$ cat src/rtl/pic_pkg.sv
// rtl/pic_pkg.sv - shared command codes, state encodings and frame buffer type for the PIC link
package pic_pkg;

    localparam int MAX_FRAME_BYTES = 9;

    localparam logic [7:0] PIC_CMD_VERSION = 8'd1;
    localparam logic [7:0] PIC_CMD_LOGO    = 8'd2;
    localparam logic [7:0] PIC_CMD_IP      = 8'd3;
    localparam logic [7:0] PIC_CMD_BOOT    = 8'd4;
    localparam logic [7:0] PIC_CMD_PTT_ON  = 8'd5;
    localparam logic [7:0] PIC_CMD_PTT_OFF = 8'd6;

    typedef enum logic [1:0] {
        BOOT_WAIT,
        BOOT_VER_WAIT,
        BOOT_HOLD,
        BOOT_RUN
    } boot_state_t;

    typedef enum logic [1:0] {
        SCH_IDLE,
        SCH_FRAME,
        SCH_GAP
    } sched_state_t;

    typedef enum logic [2:0] {
        TX_IDLE,
        TX_START,
        TX_LOAD,
        TX_DATA,
        TX_LOW,
        TX_HIGH,
        TX_END
    } tx_state_t;

    // Byte 0 is the command code and goes out first.
    typedef logic [MAX_FRAME_BYTES-1:0][7:0] frame_buf_t;

endpackage

$ cat src/rtl/pic_frame_tx.sv
// rtl/pic_frame_tx.sv - serialises one framed, MSB-first transfer onto DATA/CLOCK/EN
module pic_frame_tx
    import pic_pkg::*;
(
    input  logic       clock,
    input  logic       reset_n,
    input  logic       start,
    input  logic [3:0] nbytes,
    input  frame_buf_t buffer,
    output logic       pic_data,
    output logic       pic_clock,
    output logic       pic_en,
    output logic       done
);

    tx_state_t  state;
    tx_state_t  state_next;
    frame_buf_t frame;
    logic [3:0] nbytes_q;
    logic [3:0] byte_idx;
    logic [2:0] bit_idx;
    logic [7:0] shreg;
    logic       last_bit;
    logic       last_byte;

    assign last_bit  = (bit_idx == 3'd0);
    assign last_byte = (byte_idx == nbytes_q - 4'd1);

    always_ff @(posedge clock) begin
        if (!reset_n) begin
            state    <= TX_IDLE;
            frame    <= '0;
            nbytes_q <= '0;
            byte_idx <= '0;
            bit_idx  <= '0;
            shreg    <= '0;
        end else begin
            state <= state_next;
            case (state)
                TX_IDLE: begin
                    if (start) begin
                        frame    <= buffer;
                        nbytes_q <= nbytes;
                    end
                end
                TX_START: byte_idx <= '0;
                TX_LOAD: begin
                    shreg   <= frame[byte_idx];
                    bit_idx <= 3'd7;
                end
                TX_HIGH: begin
                    shreg   <= {shreg[6:0], 1'b0};
                    bit_idx <= bit_idx - 3'd1;
                    if (last_bit) begin
                        byte_idx <= byte_idx + 4'd1;
                    end
                end
                default: ;
            endcase
        end
    end

    // Lines decode straight from the state register, so a reset releases them on the next edge.
    always_comb begin
        state_next = state;
        pic_data   = 1'b1;
        pic_clock  = 1'b1;
        pic_en     = 1'b1;
        done       = 1'b0;
        case (state)
            TX_IDLE: begin
                if (start) begin
                    state_next = TX_START;
                end
            end
            TX_START: begin
                pic_en     = 1'b0;
                state_next = TX_LOAD;
            end
            TX_LOAD: begin
                pic_en     = 1'b0;
                state_next = TX_DATA;
            end
            TX_DATA: begin
                pic_en     = 1'b0;
                pic_data   = shreg[7];
                state_next = TX_LOW;
            end
            TX_LOW: begin
                pic_en     = 1'b0;
                pic_data   = shreg[7];
                pic_clock  = 1'b0;
                state_next = TX_HIGH;
            end
            TX_HIGH: begin
                pic_en   = 1'b0;
                pic_data = shreg[7];
                if (!last_bit) begin
                    state_next = TX_DATA;
                end else if (last_byte) begin
                    state_next = TX_END;
                end else begin
                    state_next = TX_LOAD;
                end
            end
            TX_END: begin
                done       = 1'b1;
                state_next = TX_IDLE;
            end
            default: state_next = TX_IDLE;
        endcase
    end

endmodule

$ cat src/rtl/pic_cmd_scheduler.sv
// rtl/pic_cmd_scheduler.sv - arbitrates front-panel PIC commands and paces frames on the slow clock
module pic_cmd_scheduler
    import pic_pkg::*;
#(
    parameter logic [63:0] FW_VERSION = 64'h0000_6e6f_2076_6572,
    parameter int unsigned BOOT_DELAY = 4000,
    parameter int unsigned LOGO_DELAY = 240000,
    parameter int unsigned GAP_CYCLES = 16
) (
    input  logic        clock,
    input  logic        reset_n,
    input  logic        ptt,
    input  logic [31:0] ip_addr,
    input  logic        ip_valid,
    input  logic        boot_req,
    output logic        pic_data,
    output logic        pic_clock,
    output logic        pic_en,
    output logic        busy,
    output logic        cmd_done,
    output logic [7:0]  last_cmd
);

    logic         ptt_meta;
    logic         ptt_sync;
    logic         ptt_sent;
    logic         ptt_req;
    logic         ver_pend;
    logic         logo_pend;
    logic         ip_pend;
    logic         boot_pend;
    logic [31:0]  ip_shadow;
    logic [31:0]  boot_cnt;
    logic [31:0]  gap_cnt;
    boot_state_t  boot_state;
    boot_state_t  boot_next;
    sched_state_t sched_state;
    sched_state_t sched_next;
    logic         ver_set;
    logic         logo_set;
    logic         grant_ptt;
    logic         grant_boot;
    logic         grant_ip;
    logic         grant_ver;
    logic         grant_logo;
    logic         tx_start;
    logic         tx_done;
    logic [3:0]   tx_nbytes;
    frame_buf_t   tx_buf;
    logic [7:0]   grant_cmd;
    logic [7:0]   cur_cmd;
    logic [7:0]   last_cmd_q;

    always_ff @(posedge clock) begin
        if (!reset_n) begin
            ptt_meta <= 1'b0;
            ptt_sync <= 1'b0;
        end else begin
            ptt_meta <= ptt;
            ptt_sync <= ptt_meta;
        end
    end

    // PTT is held off until the panel has shown the firmware version.
    assign ptt_req = (ptt_sync != ptt_sent) &&
                     ((boot_state == BOOT_HOLD) || (boot_state == BOOT_RUN));

    always_comb begin
        boot_next = boot_state;
        ver_set   = 1'b0;
        logo_set  = 1'b0;
        case (boot_state)
            BOOT_WAIT: begin
                if (boot_cnt == BOOT_DELAY - 1) begin
                    ver_set   = 1'b1;
                    boot_next = BOOT_VER_WAIT;
                end
            end
            BOOT_VER_WAIT: begin
                if (tx_done && (cur_cmd == PIC_CMD_VERSION)) begin
                    boot_next = BOOT_HOLD;
                end
            end
            BOOT_HOLD: begin
                if (boot_cnt == LOGO_DELAY - 1) begin
                    logo_set  = 1'b1;
                    boot_next = BOOT_RUN;
                end
            end
            default: ;
        endcase
    end

    always_ff @(posedge clock) begin
        if (!reset_n) begin
            boot_state <= BOOT_WAIT;
            boot_cnt   <= '0;
        end else begin
            boot_state <= boot_next;
            if (boot_next != boot_state) begin
                boot_cnt <= '0;
            end else if ((boot_state == BOOT_WAIT) || (boot_state == BOOT_HOLD)) begin
                boot_cnt <= boot_cnt + 32'd1;
            end
        end
    end

    always_comb begin
        sched_next = sched_state;
        grant_ptt  = 1'b0;
        grant_boot = 1'b0;
        grant_ip   = 1'b0;
        grant_ver  = 1'b0;
        grant_logo = 1'b0;
        grant_cmd  = 8'd0;
        tx_nbytes  = 4'd0;
        tx_buf     = '0;
        case (sched_state)
            SCH_IDLE: begin
                if (ptt_req) begin
                    grant_ptt = 1'b1;
                    grant_cmd = ptt_sync ? PIC_CMD_PTT_ON : PIC_CMD_PTT_OFF;
                    tx_nbytes = 4'd1;
                end else if (boot_pend) begin
                    grant_boot = 1'b1;
                    grant_cmd  = PIC_CMD_BOOT;
                    tx_nbytes  = 4'd1;
                end else if (ip_pend) begin
                    grant_ip  = 1'b1;
                    grant_cmd = PIC_CMD_IP;
                    tx_nbytes = 4'd5;
                    tx_buf[1] = ip_shadow[31:24];
                    tx_buf[2] = ip_shadow[23:16];
                    tx_buf[3] = ip_shadow[15:8];
                    tx_buf[4] = ip_shadow[7:0];
                end else if (ver_pend) begin
                    grant_ver = 1'b1;
                    grant_cmd = PIC_CMD_VERSION;
                    tx_nbytes = 4'd9;
                    for (int i = 0; i < 8; i++) begin
                        tx_buf[i+1] = FW_VERSION[63-8*i -: 8];
                    end
                end else if (logo_pend) begin
                    grant_logo = 1'b1;
                    grant_cmd  = PIC_CMD_LOGO;
                    tx_nbytes  = 4'd1;
                end
                tx_buf[0] = grant_cmd;
                if (grant_ptt || grant_boot || grant_ip || grant_ver || grant_logo) begin
                    sched_next = SCH_FRAME;
                end
            end
            SCH_FRAME: begin
                if (tx_done) begin
                    sched_next = SCH_GAP;
                end
            end
            SCH_GAP: begin
                if (gap_cnt == GAP_CYCLES - 1) begin
                    sched_next = SCH_IDLE;
                end
            end
            default: sched_next = SCH_IDLE;
        endcase
    end

    assign tx_start = grant_ptt | grant_boot | grant_ip | grant_ver | grant_logo;

    // Set terms follow the clear terms so a request landing on its grant cycle is kept.
    always_ff @(posedge clock) begin
        if (!reset_n) begin
            sched_state <= SCH_IDLE;
            gap_cnt     <= '0;
            cur_cmd     <= '0;
            last_cmd_q  <= '0;
            ptt_sent    <= 1'b0;
            ver_pend    <= 1'b0;
            logo_pend   <= 1'b0;
            boot_pend   <= 1'b0;
            ip_pend     <= 1'b0;
            ip_shadow   <= '0;
        end else begin
            sched_state <= sched_next;
            gap_cnt     <= (sched_state == SCH_GAP) ? gap_cnt + 32'd1 : 32'd0;
            if (tx_start) begin
                cur_cmd <= grant_cmd;
            end
            if (tx_done) begin
                last_cmd_q <= cur_cmd;
            end
            if (grant_ptt) begin
                ptt_sent <= ptt_sync;
            end
            if (grant_ver)  ver_pend  <= 1'b0;
            if (ver_set)    ver_pend  <= 1'b1;
            if (grant_logo) logo_pend <= 1'b0;
            if (logo_set)   logo_pend <= 1'b1;
            if (grant_boot) boot_pend <= 1'b0;
            if (boot_req)   boot_pend <= 1'b1;
            if (grant_ip)   ip_pend   <= 1'b0;
            if (ip_valid) begin
                ip_pend   <= 1'b1;
                ip_shadow <= ip_addr;
            end
        end
    end

    pic_frame_tx u_frame_tx (
        .clock     (clock),
        .reset_n   (reset_n),
        .start     (tx_start),
        .nbytes    (tx_nbytes),
        .buffer    (tx_buf),
        .pic_data  (pic_data),
        .pic_clock (pic_clock),
        .pic_en    (pic_en),
        .done      (tx_done)
    );

    assign busy     = (sched_state != SCH_IDLE);
    assign cmd_done = tx_done;
    assign last_cmd = tx_done ? cur_cmd : last_cmd_q;

endmodule

$ cat config.mk
export PLATFORM = asap7
export DESIGN_NAME = pic_cmd_scheduler
export DESIGN_NICKNAME = d
export VERILOG_FILES = /design/src/rtl/pic_pkg.sv /design/src/rtl/pic_frame_tx.sv /design/src/rtl/pic_cmd_scheduler.sv
export SDC_FILE = /design/constraint.sdc
export NUM_CORES = 1
export LEC_CHECK = 0
export BUFFER_PORTS_ARGS = -buffer_cell BUFx2_ASAP7_75t_R
export CORE_MARGIN = 1
export CORE_UTILIZATION = 60
export CORNER = BC
export CTS_CLUSTER_DIAMETER = 30
export CTS_CLUSTER_SIZE = 20
export DETAILED_ROUTE_END_ITERATION = 16
export GPL_TIMING_DRIVEN = 0
export PLACE_DENSITY = 0.8
export SETUP_SLACK_MARGIN = 40.0
export SLEW_MARGIN = 20
export SYNTH_ARGS = -nofsm -noshare
export SYNTH_HDL_FRONTEND = slang
export SYNTH_SLANG_ARGS = --single-unit
$ cat constraint.sdc
# times in ps, capacitances in fF
create_clock -name clock -period 310 [get_ports clock]
set_input_delay 46.5 -clock clock [delete_from_list [all_inputs] [get_ports clock]]
set_output_delay 46.5 -clock clock [all_outputs]
set_load 5 [all_outputs]
* Yosys cells after proc, flatten, opt, wreduce, memory -nomap -nowiden
Index checks and enable logic that the tools add are counted.
Storage, ports and cells: register bits 217, bits of input ports 37, output and inout bits 13, logic and storage cells 167
Operators by class: $add $sub $neg 5, magnitude comparators 1, eq/ne operators 23, multiplexer cells 79, bitwise logic cells 5, reduce and logical (&&, ||, !) cells 26
Operators with widths (count):
- 2-to-1 mux 64 bit | 2
- 2-to-1 mux 72 bit | 1
- adder 32 x 1 -> 32 bit, second input constant | 2
- 2-to-1 mux 32 bit | 2
- 2-to-1 mux 63 bit | 1
- 2-to-1 mux 8 bit | 7
- 2-to-1 mux 1 bit | 42
- binary-select mux 8 bit (select 4 bit) | 1
- == test 32 x 12 -> 1 bit, second input constant | 1
- == test 32 x 18 -> 1 bit, second input constant | 1
- == test 32 x 4 -> 1 bit, second input constant | 1
- 2-to-1 mux 4 bit | 6
- one-hot mux 3 bit (6 select lines) | 1
- 2-to-1 mux 2 bit | 8
- one-hot mux 8 bit (2 select lines) | 1
- nonzero test 2 bit | 7
- one-hot mux 2 bit (3 select lines) | 2
- == test 3 bit, second input constant | 3
- 2-to-1 mux 3 bit | 3
- == test 8 x 1 -> 1 bit, second input constant | 1
- inequality test 2 bit, second input constant | 4
- one-hot mux 4 bit (2 select lines) | 1
- == test 2 bit, second input constant | 3
- == test 3 x 2 -> 1 bit, second input constant | 2
- 22 further kinds | 36

* Depth between registers and ports, before layout
depth in word-level cells 12, mapped depth 8, gate-level depth less buffers 5

* Cells and area by module
Synthesis repeated with hierarchy kept, for this count alone.
Unflattened totals: cell total of the unflattened synthesis 1105, area total of the unflattened synthesis 148.381 µm²
By module, submodules not included:
- pic_cmd_scheduler | instances 1, cells each 591, area each 80.234 µm², seq. area each 34.409 µm²
- pic_frame_tx | instances 1, cells each 514, area each 68.147 µm², seq. area each 27.410 µm²

* Least setup slack after synthesis
No wires, ideal clock.
path type flip-flop to flip-flop, from register gap_cnt[0], to register gap_cnt[21], library setup time 15.2 ps, arrival 219.0 ps, data required time 294.8 ps, slack 75.8 ps, stages on the path, launching flop included 7, buffers on the path 1, clock period less this slack 234.2 ps, path through DFFHQNx1 -> OR5x1 -> OR5x1 -> BUFx6f -> OR5x1 -> OAI21x1 -> OA211x2
On the way: cells in the longest elaborated chain, start to end 1
RTL lines:
- from (decl) | RTL line pic_cmd_scheduler.sv:34 | logic [31:0] gap_cnt;
- from (signal assigned) | RTL line pic_cmd_scheduler.sv:184 | gap_cnt <= (sched_state == SCH_GAP) ? gap_cnt + 32'd1 : 32'd0;
- adder 32 x 1 -> 32 bit | RTL line pic_cmd_scheduler.sv:184
Every way passes these cells. A chain may end at the register's enable or synchronous reset.

* Worst setup path in the final report
from register u_frame_tx.state[2], to output last_cmd[0]
On the way: cells in the longest elaborated chain, start to end 3
RTL lines:
- from (decl) | RTL line pic_frame_tx.sv:16 | tx_state_t state;
- from (signal assigned) | RTL line pic_frame_tx.sv:38 | state <= state_next;
- == test 3 bit | RTL line pic_frame_tx.sv:70 | case (state)
- 2-to-1 mux 1 bit | RTL line pic_frame_tx.sv:70
- 2-to-1 mux 8 bit
- to (decl) | RTL line pic_cmd_scheduler.sv:21 | output logic [7:0] last_cmd
Every way passes these cells.

==> impl_summary.txt <==
----------------------------------------------------
[STA]
  Final count of pins violating max slew ... 0
  Peak clock frequency supported by timing ... 3766 MHz
  Accumulated negative setup slack ... 0 ps
  Setup slack of the critical path after layout ... 44.48 ps
  Slew at the pin closest to its max-slew limit ... 88.54 ps
  Relative slew margins ... 72.33%
  Tmin final ... 265.5 ps
  Total of endpoints with negative setup slack in the final report ... 0
  Post-route fraction of the period consumed by the critical path ... 85.65%
  RSZ-0062 raised after global routing ... yes
  Number of endpoints with negative hold slack in the final report ... 0
  Post-Route Skew ... 4.845 ps

[Layout]
  Syn-to-layout area delta ... 12.28%
  Antenna Cells ... 0
  Leading cell type in the layout, fill and taps excluded ... DFFHQNx1_ASAP7_75t_R
  Commonest non-fill, non-tap cells in the layout ... 174 x DFFHQNx1_ASAP7_75t_R, 130 x BUFx2_ASAP7_75t_R, 77 x AND2x2_ASAP7_75t_R, 65 x NAND2x1_ASAP7_75t_R, 60 x OA211x2_ASAP7_75t_R
  Final net count ... 1000
  Fraction of layout instances using a drive strength above 1 ... 41.19%
  Post-Route Utilization ... 69.09%

[Global route]
  Tot GR Track Use ... 10.90%
  Number of global-route vias before repair ... 7601
  Pin count of the biggest net entering global routing ... 17
  Wire length of the first global-routing pass ... 3717 microns
  Total congestion overflow ... 0

[Route]
  Length of routed wiring on M2 ... 914 microns
  Detailed-route DRC error count ... 0
  DRT Wirelength ... 2363 microns
  M4 layer wire length in the routed design ... 184 microns
  M3 wirelength from detailed routing ... 1205 microns
  Wire per inst ... 2.192 microns
  Highest Signal Layer ... M5
  Via-to-Cell Ratio ... 7.844
  Remaining antenna violation count ... 0
  Iter 0 DRT Violations ... 233
  Initial DRT Pass Iterations ... 4
  Total number of vias ... 8456

[Power]
  Cell internal pwr ... 1.420 mW
  Switching fraction of total power ... 25.81%
  Combinational share of power ... 12.1%
  Leakage power ... 86.49 nW
  Power Dens Cells ... 14330 nW/um^2
  Sequential fraction of design power ... 47.9%
  Net Switching ... 494.2 uW
  Part of the total power dissipated in the clock network ... 40.0%
  Worst voltage drop across the vdd grid ... 6.067 mV

[Yosys]
  FF+latch count, synth ... 174
  Post-synth top area share ... 42.65%
  Seq/Total Area, Yosys ... 42.65%
  Largest area contributor in the netlist ... DFFHQNx1_ASAP7_75t_R
  Number of instances in the synthesized netlist ... 866
  Average cell area after synthesis ... 0.1374 sq um
  Post-Syn Nets ... 903
  Number of warnings issued by yosys ... 1
  Synthesized area ... 119.0 sq um
  Number of unique standard cell types used by synthesis ... 31
  Leading post-synthesis cells by cell area ... DFFHQNx1_ASAP7_75t_R 43%, OA211x2_ASAP7_75t_R 5.9%, AND2x2_ASAP7_75t_R 5.7%, NAND2x1_ASAP7_75t_R 4.9%, OAI22x1_ASAP7_75t_R 4.4%

[Critical path]
  Critical path peak fanout ... 9
  Data arrival time of the worst path ... 219 ps
  Critical path startpoint category ... flip-flop
  Class of the most critical setup path ... reg -> out
  Crit path required time ... 264 ps
  Setup crit end kind ... output port

[Min path]
  Hold Crit Class ... in -> reg

[Die]
  Die area ... 258.6 sq um
  Die height ... 16.08 microns
  Floorplan row count ... 51
  Core box area ... 193.3 sq um
  Initial Util ... 61.53%
  Die boundary width ... 16.08 microns
  Ports ... 50

[Place]
  Post-place setup slack ... 61.37 ps
  Total of buffers placed on input and output ports ... 48
  GP Congestion ... 0.5968
  Final HPWL from detailed placement ... 1747 microns

[Clock tree]
  Clock-pin slew on the worst setup and hold paths ... 14 ps
  Number of buffers inserted during clock tree synthesis ... 17
  Clock tree sinks ... 174
  CTS tree ... done
  Number of H-tree levels ... 4
  Clock latency of the later-clocked register in the worst-skew pair ... 64 ps
  Clk buf depth ... 2
  Clk root buf ... BUFx4_ASAP7_75t_R

[Job]
  Reported max-cap violation count ... 0

[Outcome]
  Run status ... finished clean

----------------------------------------------------
[power groups by stage]
stage / clock, mW / combinational (mW) / sequential [mW]
global route: 0.794 / 0.242 / 0.918
finish: 0.765 / 0.232 / 0.917
CTS: 0.769 / 0.224 / 0.918
global placement: 0 / 0.219 / 0.944
floorplan: 0 / 0.187 / 0.940
detailed placement: 0 / 0.222 / 0.945
[layout make-up]
cell class | instances | area [sq um]
multi-input combinational | 593 | 62.04
fill | 953 | 59.76
sequential | 174 | 50.74
timing repair buffer | 78 | 5.774
clock buffer | 23 | 4.534
buffer | 59 | 4.491
tap | 102 | 2.974
inverter | 40 | 1.764
clock inverter | 9 | 1.254
[per-stage QoR]
stage	instances	instance area (sq um)	hold slack [ps]	total power, mW
2_1_floorplan	866	119.0	32.84	1.127
3_3_place_gp	1016	125.4	34.28	1.163
3_5_place_dp	1016	125.4	33.53	1.166
4_1_cts	1052	131.7	0.6751	1.911
5_1_grt	1078	133.6	0.09284	1.954
6_report	1078	133.6	3.567	1.915
[Yosys cell counts]
master / number
AND2x2_ASAP7_75t_R: 77
AND3x1_ASAP7_75t_R: 53
AND3x2_ASAP7_75t_R: 2
AND4x1_ASAP7_75t_R: 16
AND5x1_ASAP7_75t_R: 5
AO21x1_ASAP7_75t_R: 14
AO221x1_ASAP7_75t_R: 2
AO32x1_ASAP7_75t_R: 3
AOI211x1_ASAP7_75t_R: 3
AOI21x1_ASAP7_75t_R: 11
AOI221x1_ASAP7_75t_R: 3
BUFx2_ASAP7_75t_R: 52
BUFx3_ASAP7_75t_R: 5
BUFx4f_ASAP7_75t_R: 1
BUFx6f_ASAP7_75t_R: 1
DFFHQNx1_ASAP7_75t_R: 174
INVx1_ASAP7_75t_R: 40
NAND2x1_ASAP7_75t_R: 66
NOR2x1_ASAP7_75t_R: 25
NOR3x1_ASAP7_75t_R: 4
OA211x2_ASAP7_75t_R: 60
OA21x2_ASAP7_75t_R: 41
OA22x2_ASAP7_75t_R: 2
OAI21x1_ASAP7_75t_R: 30
OAI22x1_ASAP7_75t_R: 36
OR2x2_ASAP7_75t_R: 21
OR3x1_ASAP7_75t_R: 54
OR4x1_ASAP7_75t_R: 20
OR5x1_ASAP7_75t_R: 17
XNOR2x2_ASAP7_75t_R: 10
XOR2x2_ASAP7_75t_R: 18
[worst max-delay path, stage by stage (launching register included)]
cell and delay [ps]:
DFFHQNx1_ASAP7_75t_R 35, BUFx2_ASAP7_75t_R 23, NOR2x1_ASAP7_75t_R 21, NAND2x2_ASAP7_75t_R 20, BUFx6f_ASAP7_75t_R 17, NAND2x1_ASAP7_75t_R 6
OA21x2_ASAP7_75t_R 13, BUFx2_ASAP7_75t_R 19
[final timing paths]
check	from	end	slack, ps	cells after the start
min	ip_addr[1]	ip_shadow[1]	4	2
min reg2reg	ptt_meta	ptt_sync	31	1
max	u_frame_tx.state[2]	last_cmd[0]	44	7
max reg2reg	gap_cnt[0]	gap_cnt[21]	61	6
[cell families (layout without fill, tap and decap cells)]
logic type	Yosys count	after routing	synth area share, %
buf+inv	99	209	5.246
xor+xnor	28	28	3.775
compound gates	205	205	20.60
flops	174	174	42.65
simple gates	360	360	27.72
[timing repair]
item | CTS | global route
gates resized for setup | 2 | 0
setup endpoints to repair | 6 | 7
hold endpoints to repair | 2 | 26
setup buffers | 2 | 0
hold buffers | 2 | 26
pin swaps | 1 | 0
cloned | 0 | 0
[sequential cells by signal (all words and copies together) (netlist names), 2 cells and up]
name / count
boot_cnt: 32
boot_state: 2
cur_cmd: 3
gap_cnt: 32
ip_shadow: 32
last_cmd_q: 8
sched_state: 2
u_frame_tx.bit_idx: 3
u_frame_tx.byte_idx: 4
u_frame_tx.frame: 36
u_frame_tx.nbytes_q: 2
u_frame_tx.shreg: 8
u_frame_tx.state: 3
[per-layer routing]
layer,track usage [%],up-vias
M1,-,3277
M4,2.530,74
M7,0,-
M6,0,0
M5,2.751,0
M2,25.08,4655
M3,22.51,450
No activity file was read; power rests on OpenSTA's default activity.
